[config.mk]
export PLATFORM = ihp-sg13g2
export DESIGN_NAME = serial_subtractor
export DESIGN_NICKNAME = d
export VERILOG_FILES = /design/src/rtl/serial_subtractor.sv
export SDC_FILE = /design/constraint.sdc
export NUM_CORES = 1
export LEC_CHECK = 0
export BUFFER_PORTS_ARGS = -buffer_cell sg13g2_buf_2
export CORE_MARGIN = 20
export CORE_UTILIZATION = 60
export DETAILED_ROUTE_END_ITERATION = 10
export PLACE_DENSITY_LB_ADDON = 0.08
export SYNTH_ARGS = -nofsm -noshare
export SYNTH_HDL_FRONTEND = slang
export SYNTH_SLANG_ARGS = --single-unit
export TNS_END_PERCENT = 50
[constraint.sdc]
create_clock -name clk -period 2.65 [get_ports clk]
set_input_delay 0.53 -clock clk [delete_from_list [all_inputs] [get_ports clk]]
set_output_delay 0.53 -clock clk [all_outputs]
set_load 0.02 [all_outputs]
[src/rtl/serial_subtractor.sv]
// serial_subtractor: digit-serial WIDTH-bit subtractor, diff = a - b - bin, DIGIT bits per clock, LSB digit first
//
// Ports:
//   clk   - rising-edge clock
//   rst   - asynchronous active-high reset
//   start - request, sampled only in IDLE
//   a, b  - minuend / subtrahend, captured on an accepted start
//   bin   - borrow-in, captured on an accepted start
//   busy  - high while digits are being processed (RUN)
//   done  - one-cycle pulse, diff/bout valid
//   diff  - registered result
//   bout  - registered final borrow-out
//   ovf   - registered signed overflow (only with SERIAL_SUBTRACTOR_OVF_EN defined)
//
// Optional feature macro: SERIAL_SUBTRACTOR_OVF_EN adds the ovf output.
module serial_subtractor #(
    parameter int WIDTH = 8,
    parameter int DIGIT = 1
) (
    input  logic             clk,
    input  logic             rst,
    input  logic             start,
    input  logic [WIDTH-1:0] a,
    input  logic [WIDTH-1:0] b,
    input  logic             bin,
    output logic             busy,
    output logic             done,
    output logic [WIDTH-1:0] diff,
`ifdef SERIAL_SUBTRACTOR_OVF_EN
    output logic             ovf,
`endif
    output logic             bout
);

    generate
        if ((WIDTH < 1) || (DIGIT < 1) || (WIDTH % DIGIT != 0)) begin : g_bad_param
            $error("serial_subtractor: DIGIT must be >= 1 and divide WIDTH exactly");
        end
    endgenerate

    localparam int N  = WIDTH / DIGIT;
    localparam int CW = (N > 1) ? $clog2(N) : 1;

    typedef enum logic [1:0] {
        IDLE = 2'd0,
        RUN  = 2'd1,
        DONE = 2'd2
    } state_t;

    state_t            state_q, state_d;
    logic [WIDTH-1:0]  a_q, a_d;
    logic [WIDTH-1:0]  b_q, b_d;
    logic              brw_q, brw_d;
    logic [CW-1:0]     cnt_q, cnt_d;
    logic [WIDTH-1:0]  res_q, res_d;
    logic [WIDTH-1:0]  diff_q, diff_d;
    logic              bout_q, bout_d;
`ifdef SERIAL_SUBTRACTOR_OVF_EN
    logic              ovf_q, ovf_d;
`endif

    logic              last_dig;
    logic [DIGIT-1:0]  a_dig;
    logic [DIGIT-1:0]  b_dig;
    logic [DIGIT:0]    dig_sub;
    logic [WIDTH-1:0]  res_upd;

    // State and datapath registers
    always_ff @(posedge clk or posedge rst) begin
        if (rst) begin
            state_q <= IDLE;
            a_q     <= '0;
            b_q     <= '0;
            brw_q   <= 1'b0;
            cnt_q   <= '0;
            res_q   <= '0;
            diff_q  <= '0;
            bout_q  <= 1'b0;
`ifdef SERIAL_SUBTRACTOR_OVF_EN
            ovf_q   <= 1'b0;
`endif
        end else begin
            state_q <= state_d;
            a_q     <= a_d;
            b_q     <= b_d;
            brw_q   <= brw_d;
            cnt_q   <= cnt_d;
            res_q   <= res_d;
            diff_q  <= diff_d;
            bout_q  <= bout_d;
`ifdef SERIAL_SUBTRACTOR_OVF_EN
            ovf_q   <= ovf_d;
`endif
        end
    end

    // Next-state logic
    always_comb begin
        state_d = state_q;
        case (state_q)
            IDLE:    state_d = start ? RUN : IDLE;
            RUN:     state_d = last_dig ? DONE : RUN;
            DONE:    state_d = IDLE;
            default: state_d = IDLE;
        endcase
    end

    // One digit of the ripple: the top bit of the (DIGIT+1)-bit difference is the borrow out
    always_comb begin
        last_dig = (cnt_q == CW'(N - 1));
        a_dig    = a_q[int'(cnt_q) * DIGIT +: DIGIT];
        b_dig    = b_q[int'(cnt_q) * DIGIT +: DIGIT];
        dig_sub  = {1'b0, a_dig} - {1'b0, b_dig} - (DIGIT + 1)'(brw_q);
        res_upd  = res_q;
        res_upd[int'(cnt_q) * DIGIT +: DIGIT] = dig_sub[DIGIT-1:0];
    end

    // Datapath next values; diff/bout/ovf only move on the edge that enters DONE
    always_comb begin
        a_d    = a_q;
        b_d    = b_q;
        brw_d  = brw_q;
        cnt_d  = cnt_q;
        res_d  = res_q;
        diff_d = diff_q;
        bout_d = bout_q;
`ifdef SERIAL_SUBTRACTOR_OVF_EN
        ovf_d  = ovf_q;
`endif
        if (state_q == IDLE && start) begin
            a_d   = a;
            b_d   = b;
            brw_d = bin;
            cnt_d = '0;
            res_d = '0;
        end
        if (state_q == RUN) begin
            brw_d = dig_sub[DIGIT];
            cnt_d = cnt_q + CW'(1);
            res_d = res_upd;
            if (last_dig) begin
                diff_d = res_upd;
                bout_d = dig_sub[DIGIT];
`ifdef SERIAL_SUBTRACTOR_OVF_EN
                ovf_d  = (a_q[WIDTH-1] != b_q[WIDTH-1]) && (res_upd[WIDTH-1] != a_q[WIDTH-1]);
`endif
            end
        end
    end

    // Outputs
    always_comb begin
        busy = (state_q == RUN);
        done = (state_q == DONE);
        diff = diff_q;
        bout = bout_q;
`ifdef SERIAL_SUBTRACTOR_OVF_EN
        ovf  = ovf_q;
`endif
    end

endmodule

Yosys cells after proc, flatten, opt, wreduce, memory -nomap -nowiden
Index checks and enable logic that the tools add are counted.
{ "op_classes": {"n_addsub": 3, "magnitude_cmp": 2, "n_eq_ne": 3, "shifts": 2, "mux": 12, "reduce_logical": 5} }
{ "op_table": {"columns": ["cell", "count"], "rows": [
  ["$mux W8", 2],
  ["$shiftx A8 B4 Y1", 2],
  ["$bwmux W8", 1],
  ["$mux W3", 2],
  ["$lt A3 B4 Y1 const B", 1],
  ["$mux W1", 4],
  ["$pmux W2 S2", 1],
  ["$add A3 B1 Y3 const B", 1],
  ["$demux W1 S3", 1],
  ["$eq A3 B3 Y1 const B", 1],
  ["$ge A3 B1 Y1 const B", 1],
  ["$eq A2 B1 Y1 const B", 1],
  ["$eq A2 B2 Y1 const B", 1],
  ["$logic_and A1 B1 Y1", 2],
  ["$logic_not A2 Y1", 1],
  ["$mux W2", 1],
  ["$reduce_and A2 Y1", 1],
  ["$reduce_bool A2 Y1", 1],
  ["$sub A1 B1 Y2", 1],
  ["$sub A2 B1 Y2", 1]
]} }
{ "totals": {"register_bits": 39, "output_inout_bits": 11, "elab_cells": 35} }

Depth between registers and ports, before layout
Gate-level depths: netlist (run 1).
{ "logic_depth": {"word_depth": 6, "ltp_mapped": 8, "depth_no_buf": 7} }

Worst setup path after synthesis (run 1)
Ideal clock, no wire load.
{ "synth_timing": {"path_type": "input to register", "startpoint": "input start", "endpoint": "register b_q[4]", "setup_ps": 122, "arrival_ps": 1182, "t_required_ps": 2528, "slack_ps": 1346, "stages": 4, "path_cell_list": "inv_1 > nor3_2 > buf_2 > mux2_1"} }
{ "synth_between": {"elab_chain_len": 1} }
{ "synth_rtl": {"columns": ["item", "line_no", "source"], "rows": [
  ["start: declaration", "22", "input logic start,"],
  ["$logic_and A1 B1 Y1", "130", "if (state_q == IDLE && start) begin"],
  ["end signal: assignment", "73", "b_q <= '0;"],
  ["end signal: assignment", "85", "b_q <= b_d;"],
  ["end: declaration", "52", "logic [WIDTH-1:0] b_q, b_d;"]
]} }
No other way between the ends.
A chain may end at the register's enable or synchronous reset.

Worst setup path in the final report (run 1)
{ "layout_timing": {"startpoint": "register cnt_q[2]", "endpoint": "register brw_q"} }
{ "layout_between": {"elab_chain_len": 4, "elab_cells_between_ends": 5, "classes_between": "2 x add/sub; 2 x shift; 1 x mux"} }
{ "layout_rtl": {"columns": ["item", "line_no", "source"], "rows": [
  ["start: declaration", "54", "logic [CW-1:0] cnt_q, cnt_d;"],
  ["start signal: assignment", "87", "cnt_q <= cnt_d;"],
  ["$shiftx A8 B4 Y1 (on tied branches)", "111, 112", null],
  ["$sub A1 B1 Y2 *", "113", "dig_sub = {1'b0, a_dig} - {1'b0, b_dig} - (DIGIT + 1)'(brw_q);"],
  ["$sub A2 B1 Y2 *", "113", null],
  ["$mux W1 *", "137", "if (state_q == RUN) begin"],
  ["end signal: assignment", "86", "brw_q <= brw_d;"],
  ["end: declaration", "53", "logic brw_q, brw_d;"]
]} }
Mark *: on every way between the ends. The rest lies on a longest branch, timed or not.

==> results.sh, run 1 <==
export IMPL_status="completed"
export IMPL_switching_share_pct=30.7
export IMPL_cts_made_buffers=9
export IMPL_worstPathRequired_ns=2.76
export IMPL_post_cts_setup_buffers=0
export IMPL_setup_viol=0
export IMPL_synth_area_sq_um=4020
export IMPL_routabilityCongestion=0.489
export IMPL_nFillCells=293
export IMPL_vias=1760
export IMPL_ys_ff_latch=38
export IMPL_arrival_ns=1.90
export IMPL_maxSlewHeadroom_pct=86.9
export IMPL_fp_dieH_um=122
export IMPL_finalMaxSlewViolations=0
export IMPL_grt_pass1_vias=1813
export IMPL_power_density_nw_per_um2=562
export IMPL_drive_gt1_share_pct=16.2
export IMPL_cts_sinks=38
export IMPL_max_freq_ghz=0.560
export IMPL_skew_ns=0.00450
export IMPL_hold_class="reg -> reg"
export IMPL_cts_tree="built"
export IMPL_post_route_min_period_ns=1.79
export IMPL_root_buffer="buf_4"
export IMPL_post_route_period_util_pct=67.4
export IMPL_p_comb_share_pct=39.5
export IMPL_die_w_um=122
export IMPL_first_pass_iters=4
export IMPL_postRouteAntennaNets=0
export IMPL_crit_chain="buf_1, mux2_1, mux2_1, a221oi_1, buf_1, buf_1, a21oi_1, or3_1"
export IMPL_rsz0062_at_grt="no"
export IMPL_portBuffers=30
export IMPL_synth_commonest_cells="dfrbpq_1, mux2_1, o21ai_1"
export IMPL_syn_area_per_cell_sq_um=17.9
export IMPL_postCtsHoldBufs=0
export IMPL_synth_area_top_cells="dfrbpq_1, mux2_1, o21ai_1"
export IMPL_path_common_cell="buf_1"
export IMPL_die_area_sq_um=14800
export IMPL_setup_tns_final_ns=0
export IMPL_syn_nets=244
export IMPL_area_growth_pct=7.13
export IMPL_initial_utilization_pct=65.2
export IMPL_num_rows=20
export IMPL_critPathKind="reg -> reg"
export IMPL_antenna_cells=0
export IMPL_grt_overflow=0
export IMPL_synth_cell_types=30
export IMPL_wl_um=6610
export IMPL_hold_start="res_q[0]"
export IMPL_clock_latency_ns=0.23
export IMPL_synthFlopType="dfrbpq_1"
export IMPL_tightest_slew_ns=0.329
export IMPL_wire_per_inst_um=24.3
export IMPL_grt_pass1_wl_um=10700
export IMPL_cp_slowest_cell="a221oi_1"
export IMPL_drv_cap=0
export IMPL_yosysMostFrequentCell="dfrbpq_1"
export IMPL_ios=31
export IMPL_critPathLaunchType="flop"
export IMPL_initialDrtViolationCount=187
export IMPL_crit_buf_inv=3
export IMPL_power_switching_mw=0.742
export IMPL_cpPeakStageDelay_ns=0.31
export IMPL_taps=0
export IMPL_grt_max_degree=9
export IMPL_ctsResizeCount=0
export IMPL_clk_pin_slew_worst_paths_ns=0.04
export IMPL_whs_ns=0.294
export IMPL_ir_drop_v=0.00682
export IMPL_cts_buffer_depth=2
export IMPL_end_kind="flop"
export IMPL_cellLeakagePower_nw=139
export IMPL_vias_per_cell=6.47
export IMPL_critPathTopFamily="buffers and inverters"
export IMPL_drv_fanout=0
export IMPL_crit_fanout=8
export IMPL_synth_top_area_cell="dfrbpq_1"
export IMPL_yosys_area_top_type_share_pct=46.3
export IMPL_hold_violations=0
export IMPL_h_tree_depth=3
export IMPL_core_area_sq_um=6170
export IMPL_seqPwrFrac_pct=50.1
export IMPL_r2r_start="cnt_q[2]"
export IMPL_antenna_found_initial=0
export IMPL_yosysWarnings=1
export IMPL_p_clk_share_pct=10.4
export IMPL_dp_hpwl_um=5110
export IMPL_internal_power_mw=1.68
export IMPL_syn_inst=224
export IMPL_grt_usage_pct=6.57
export IMPL_remaining_drc_errors=0
export IMPL_ys_seq_area_share_pct=46.3
export IMPL_startpoint="cnt_q[2]"
export IMPL_layout_nets=292
worst reg2reg max path, stage by stage, from the launching register on:
cell	delay (ns)
dfrbpq_1	0.20
buf_1	0.18
mux2_1	0.20
mux2_1	0.12
a221oi_1	0.31
buf_1	0.22
buf_1	0.20
a21oi_1	0.10
or3_1	0.15
worst paths after layout:
path / end / slack, ns / cells past startpoint
worst min register to register: diff[0] / 0.29 / 2
min in group asynchronous: a_q[1] / 0.52 / 2
max in group asynchronous: res_q[1] / 1.57 / 4
worst min-delay path: diff[0] / 0.29 / 2
worst max-delay path: brw_q / 0.86 / 8
worst max register to register: brw_q / 0.86 / 8
cells by family after synthesis:
| kind of cell | after synthesis | synth area share [%] |
|---|---|---|
| AO/OA/AOI/OAI | 38 | 9.88 |
| AND/OR/NAND/NOR | 92 | 22.0 |
| flip-flops | 38 | 46.3 |
| multiplexers | 25 | 12.3 |
| buffers and inverters | 31 | 9.52 |
cells in the final DEF (no fill, tap or decap):
master     n
buf_1     26
nand3b_1   8
a21oi_1    3
a21o_2     1
a221oi_1   1
nand3_1   17
mux2_1    23
o21ai_1   21
buf_4      9
a21o_1    11
and2_1     8
and3_1     1
a22oi_1    1
and4_1     1
nand2_1    7
nor3_2     2
nand4_1   12
inv_1     13
nor3_1     9
dfrbpq_1  38
nor2b_1    4
nand2b_1   6
nor2_1    13
mux4_1     2
or3_1      2
or2_1      1
buf_2     30
nand2b_2   1
inv_2      1
power groups by stage:
stage | clock network [mW] | registers [mW] | logic (mW)
global route | 0.282 | 1.23 | 1.04
finish | 0.252 | 1.21 | 0.956
floorplan | 0 | 1.21 | 0.984
global placement | 0 | 1.22 | 0.916
CTS | 0.256 | 1.22 | 0.953
detailed placement | 0 | 1.23 | 0.948
per-stage QoR:
stage	setup WS, ns	std cells	cell area (sq um)	utilization, %	total power [mW]
2_1_floorplan	1.25	224	4020	-	2.20
3_5_place_dp	0.880	261	4170	67.5	2.17
5_1_grt	0.757	272	4310	69.8	2.56
6_report	0.864	272	4310	69.8	2.42
3_3_place_gp	0.996	261	4170	67.5	2.14
4_1_cts	0.883	272	4310	69.8	2.43
layer usage:
| metal | global-route usage (%) | wire length [um] |
|---|---|---|
| Metal2 | 16.6 | 3400 |
| Metal3 | 10.4 | 2990 |
| Metal4 | 0 | 215 |
| Metal5 | 0 | 9 |
state kept, by name (all words and copies together) (netlist names):
name,cells
a_q,8
b_q,8
bout,1
brw_q,1
cnt_q,3
diff,8
res_q,7
state_q,2
final cells by class:
class	count	area [sq um]	area share, %
clock inverter	2	10.9	0.253
multi-input combinational	155	1780	41.2
timing repair buffer	56	461	10.7
sequential	38	1860	43.2
inverter	12	67.1	1.56
clock buffer	9	131	3.03
Note: power is estimated with default switching activity, not from simulation.
==> inputs of run 2 (changes only) <==
--- a/config.mk
+++ b/config.mk
@@ -7,7 +7,7 @@
 export LEC_CHECK = 0
 export BUFFER_PORTS_ARGS = -buffer_cell sg13g2_buf_2
 export CORE_MARGIN = 20
-export CORE_UTILIZATION = 60
+export CORE_UTILIZATION = 58
 export DETAILED_ROUTE_END_ITERATION = 10
 export PLACE_DENSITY_LB_ADDON = 0.08
 export SYNTH_ARGS = -nofsm -noshare
==> constraint.sdc (replaced) <==
create_clock -name clk -period 1.8 [get_ports clk]
set_input_delay 0.36 -clock clk [delete_from_list [all_inputs] [get_ports clk]]
set_output_delay 0.36 -clock clk [all_outputs]
set_load 0.02 [all_outputs]
==> run 2 against run 1 <==
Effect of this change: sequential cell count unchanged; register-to-register slack got worse by 0.51 ns; highest routed layer is now Metal4; critical path depth decreased by 1; hold slack improved by 0.0042 ns; global-route usage decreased by 0.17 points; core utilization decreased by 3.8 points; via count increased by 2.8%; largest power group unchanged.
==> results.sh, run 2 (synthesis results as in run 1) <==
export IMPL_status="completed"
export IMPL_cts_buffer_depth=2
export IMPL_grt_usage_pct=6.39
export IMPL_vias=1810
export IMPL_ctsResizeCount=0
export IMPL_h_tree_depth=3
export IMPL_power_density_nw_per_um2=829
export IMPL_wire_per_inst_um=24.9
export IMPL_postRouteAntennaNets=0
export IMPL_area_growth_pct=8.17
export IMPL_p_comb_share_pct=39.8
export IMPL_finalPower_mw=3.61
export IMPL_crit_fanout=8
export IMPL_cts_tree="built"
export IMPL_wl_metal2_um=3750
export IMPL_seqPwrFrac_pct=50.0
export IMPL_ir_drop_v=0.00616
export IMPL_post_route_cell_area_sq_um=4350
export IMPL_grt_overflow=0
export IMPL_critPathLaunchType="flop"
export IMPL_drv_cap=0
export IMPL_dp_hpwl_um=5420
export IMPL_rsz0062_at_grt="no"
export IMPL_end_kind="flop"
export IMPL_die_area_sq_um=15200
export IMPL_nFillCells=353
export IMPL_clk_pin_slew_worst_paths_ns=0.04
export IMPL_initial_utilization_pct=61.0
export IMPL_switching_share_pct=31.1
export IMPL_hold_violations=0
export IMPL_final_core_util_pct=66.0
export IMPL_power_switching_mw=1.12
export IMPL_remaining_drc_errors=0
export IMPL_layout_nets=297
export IMPL_internal_power_mw=2.49
export IMPL_post_cts_setup_buffers=0
export IMPL_portBuffers=30
export IMPL_core_area_sq_um=6590
export IMPL_placed_cell_area_sq_um=4210
export IMPL_critPathKind="reg -> reg"
export IMPL_final_cell_mix="dfrbpq_1, buf_2, buf_1"
export IMPL_hold_class="reg -> reg"
export IMPL_initialDrtViolationCount=79
export IMPL_arrival_ns=1.56
export IMPL_maxSlewHeadroom_pct=81.6
export IMPL_skew_ns=0.00545
export IMPL_antenna_cells=0
export IMPL_drive_gt1_share_pct=17.0
export IMPL_max_freq_ghz=0.692
export IMPL_wl_metal4_um=224
export IMPL_die_w_um=123
export IMPL_cellLeakagePower_nw=159
export IMPL_root_buffer="buf_4"
export IMPL_ios=31
export IMPL_drv_fanout=0
export IMPL_worstPathRequired_ns=1.91
export IMPL_final_cells=277
export IMPL_cts_made_buffers=9
export IMPL_grt_max_degree=9
export IMPL_dp_cells=266
export IMPL_routabilityCongestion=0.503
export IMPL_cts_sinks=38
export IMPL_taps=0
export IMPL_vias_per_cell=6.53
export IMPL_final_common_cell="dfrbpq_1"
export IMPL_setup_tns_final_ns=0
export IMPL_grt_pass1_vias=1764
export IMPL_post_route_period_util_pct=80.3
export IMPL_fp_dieH_um=123
export IMPL_postCtsHoldBufs=0
export IMPL_post_route_min_period_ns=1.45
export IMPL_p_clk_share_pct=10.2
export IMPL_wl_um=6890
export IMPL_finalMaxSlewViolations=0
export IMPL_antenna_found_initial=0
export IMPL_dr_wl_metal3_um=2920
export IMPL_num_rows=21
export IMPL_grt_pass1_wl_um=10900
export IMPL_first_pass_iters=4
export IMPL_tightest_slew_ns=0.463
export IMPL_setup_viol=0
export IMPL_clock_latency_ns=0.23
run 2: cell types whose count changed in the layout (fill, tap and decap cells not counted):
cell | previous run | this run
buf_2 | 30 | 33
buf_1 | 26 | 28
run 2: final cells by class:
cell class	count	area [sq um]	area share, %
Multi-Input combinational cell	155	1780	40.8
Inverter	12	67.1	1.54
Clock inverter	2	10.9	0.250
Sequential cell	38	1860	42.8
Timing Repair Buffer	61	503	11.6
Clock buffer	9	131	3.00
run 2: metrics by stage:
stage / hold slack [ns] / setup WS [ns]
2_1_floorplan: 0.268 / 0.571
4_1_cts: 0.302 / 0.365
6_report: 0.298 / 0.355
5_1_grt: 0.297 / 0.206
3_5_place_dp: 0.288 / 0.353
3_3_place_gp: 0.283 / 0.439
run 2: power groups by stage:
| stage | registers, mW | logic (mW) | clock network (mW) |
|---|---|---|---|
| 6_report | 1.80 | 1.44 | 0.368 |
| 2_1_floorplan | 1.79 | 1.45 | 0 |
| 5_1_grt | 1.83 | 1.57 | 0.411 |
| 3_3_place_gp | 1.81 | 1.37 | 0 |
| 3_5_place_dp | 1.82 | 1.42 | 0 |
| 4_1_cts | 1.81 | 1.43 | 0.376 |
run 2: worst max-delay path: stages, from the launching register on:
cell,delay (ns)
dfrbpq_1,0.21
buf_1,0.18
nor2b_1,0.06
mux2_1,0.12
a221oi_1,0.27
buf_1,0.24
a21oi_1,0.10
or3_1,0.16
run 2: worst paths after layout:
check / cells after the start / slack (ns) / endpoint / startpoint
hold reg to reg: 2 / 0.30 / diff[5] / res_q[5]
setup / recovery: 7 / 0.35 / brw_q / cnt_q[2]
max in group asynchronous: 4 / 0.92 / diff[2] / rst
hold / removal: 2 / 0.30 / diff[5] / res_q[5]
setup reg to reg: 7 / 0.35 / brw_q / cnt_q[2]
min in group asynchronous: 2 / 0.50 / a_q[2] / rst
run 2: metal layers:
metal	track usage, %	part of all wire [%]	vias to the layer above
Metal5	0	0	-
Metal4	0	3.2	0
Metal3	9.38	42	57
Metal2	17.2	54	821
Metal1	-	-	932
==> inputs of run 3 (changes only) <==
--- a/config.mk
+++ b/config.mk
@@ -7,7 +7,7 @@
 export LEC_CHECK = 0
 export BUFFER_PORTS_ARGS = -buffer_cell sg13g2_buf_2
 export CORE_MARGIN = 20
-export CORE_UTILIZATION = 58
+export CORE_UTILIZATION = 52
 export DETAILED_ROUTE_END_ITERATION = 10
 export PLACE_DENSITY_LB_ADDON = 0.08
 export SYNTH_ARGS = -nofsm -noshare
==> constraint.sdc (replaced) <==
create_clock -name clk -period 1.2 [get_ports clk]
set_input_delay 0.24 -clock clk [delete_from_list [all_inputs] [get_ports clk]]
set_output_delay 0.24 -clock clk [all_outputs]
set_load 0.02 [all_outputs]
==> run 3 against run 2 <==
Effect of this change: the run now ends with setup timing unresolved; die area is 7.7% higher; sequential cell count stayed put; final area is 9.5% higher; sequential power is 50% higher.
==> results.sh, run 3 (synthesis results as in run 1) <==
export IMPL_status="finished, violations left"
export IMPL_violations="setup timing"
export IMPL_drive_gt1_share_pct=26.1
export IMPL_critPathKind="reg -> reg"
export IMPL_startpoint="cnt_q[2]"
export IMPL_antenna_cells=0
export IMPL_grt_max_degree=9
export IMPL_crit_buf_inv=3
export IMPL_cp_depth=7
export IMPL_grt_usage_pct=6.79
export IMPL_crit_fanout=7
export IMPL_routabilityCongestion=0.518
export IMPL_num_rows=22
export IMPL_hold_violations=0
export IMPL_die_w_um=128
export IMPL_critPathTopFamily="buffers and inverters"
export IMPL_first_pass_iters=4
export IMPL_drv_cap=0
export IMPL_area_growth_pct=18.4
export IMPL_postCtsHoldBufs=0
export IMPL_dp_hpwl_um=5990
export IMPL_cts_made_buffers=9
export IMPL_hold_class="in -> reg"
export IMPL_initial_utilization_pct=55.3
export IMPL_rsz0062_at_grt="yes"
export IMPL_fp_dieH_um=128
export IMPL_vias_per_cell=6.17
export IMPL_vias=1912
export IMPL_reg2reg_depth=7
export IMPL_max_freq_ghz=0.812
export IMPL_final_cell_mix="buf_2, buf_1, dfrbpq_1"
export IMPL_r2r_start="cnt_q[2]"
export IMPL_cts_buffer_depth=2
export IMPL_power_density_nw_per_um2=1290
export IMPL_h_tree_depth=3
export IMPL_final_common_cell="buf_2"
export IMPL_grt_pass1_vias=1980
export IMPL_clk_pin_slew_worst_paths_ns=0.05
export IMPL_critPathLaunchType="flop"
export IMPL_post_route_min_period_ns=1.23
export IMPL_remaining_drc_errors=0
export IMPL_nFillCells=367
export IMPL_cts_sinks=38
export IMPL_grt_overflow=0
export IMPL_maxSlewHeadroom_pct=91.0
export IMPL_antenna_found_initial=0
export IMPL_drv_fanout=0
export IMPL_layout_nets=330
export IMPL_skew_ns=0.0106
export IMPL_end_kind="flop"
export IMPL_initialDrtViolationCount=148
export IMPL_core_area_sq_um=7260
export IMPL_cpPeakStageDelay_ns=0.22
export IMPL_ios=31
export IMPL_fin_ws_ns=-0.0308
export IMPL_grt_use_metal2_pct=17.7
export IMPL_cts_tree="built"
export IMPL_ir_drop_v=0.0138
export IMPL_cp_endpoint="res_q[2]"
export IMPL_grt_util_metal3_pct=10.3
export IMPL_top_usage_layer="Metal2"
export IMPL_finalMaxSlewViolations=0
export IMPL_cp_slowest_cell="dfrbpq_2"
export IMPL_finalPower_mw=6.15
export IMPL_taps=0
export IMPL_arrival_ns=1.32
export IMPL_regArea_sq_um=1870
export IMPL_postRouteAntennaNets=0
export IMPL_clock_latency_ns=0.23
export IMPL_r2r_end="res_q[2]"
export IMPL_die_area_sq_um=16400
export IMPL_wl_um=7770
export IMPL_final_core_util_pct=65.5
export IMPL_tightest_slew_ns=0.225
export IMPL_crit_chain="buf_2, mux2_1, a221oi_1, buf_4, buf_8, a21o_1, nand4_1"
export IMPL_multiInputGateArea_sq_um=1820
export IMPL_whs_ns=0.201
export IMPL_reg2reg_slack_ns=-0.03
export IMPL_portBuffers=30
export IMPL_cellLeakagePower_nw=186
export IMPL_setup_viol=6
export IMPL_worstPathRequired_ns=1.29
export IMPL_grt_pass1_wl_um=12300
export IMPL_root_buffer="buf_4"
export IMPL_post_route_period_util_pct=103
export IMPL_wire_per_inst_um=25.1
export IMPL_use_metal4_pct=0
## run 3: worst min-delay path by stage
stage             start  slack, ns  cells after the start  endpoint
6_report           b[5]       0.20                      2    b_q[5]
5_1_grt            b[1]       0.18                      2    b_q[1]
4_1_cts            b[5]       0.19                      2    b_q[5]
3_5_place_dp   res_q[5]       0.28                      2   diff[5]
3_3_place_gp   res_q[5]       0.28                      2   diff[5]
2_1_floorplan  res_q[0]       0.27                      2   diff[0]
## run 3: final cells by class
type / instances / area share, %
inverter: 12 / 1.45
sequential: 38 / 39.2
timing repair buffer: 94 / 18.2
clock inverter: 2 / 0.229
multi-input combinational: 155 / 38.1
clock buffer: 9 / 2.74
## run 3: timing repair
| action | CTS | global route |
|---|---|---|
| pin swaps | 1 | 1 |
| gates resized for setup | 11 | 15 |
| setup endpoints to repair | 11 | 18 |
| hold endpoints to repair | 0 | 0 |
| setup buffers | 5 | 2 |
## run 3: layer usage
| metal | routed length (um) | vias to the layer above |
|---|---|---|
| Metal1 | - | 995 |
| Metal3 | 3340 | 33 |
| Metal2 | 4250 | 884 |
| Metal4 | 180 | 0 |
| Metal5 | 0 | - |
## run 3: per-stage QoR
stage | setup slack, ns | cells | setup TNS, ns | cell area (sq um)
after floorplan | 0.0729 | 224 | 0 | 4020
after global placement | -0.0426 | 292 | -0.0908 | 4460
final | -0.0308 | 310 | -0.0793 | 4760
after CTS | -0.0119 | 308 | -0.0382 | 4680
after global routing | -0.0649 | 310 | -0.525 | 4760
after detailed placement | -0.106 | 292 | -0.771 | 4460
## run 3: where the power goes
group / internal (mW) / switching, mW / total, mW
clock network: 0.280 / 0.291 / 0.571
registers: 2.47 / 0.226 / 2.70
logic: 1.50 / 1.38 / 2.88
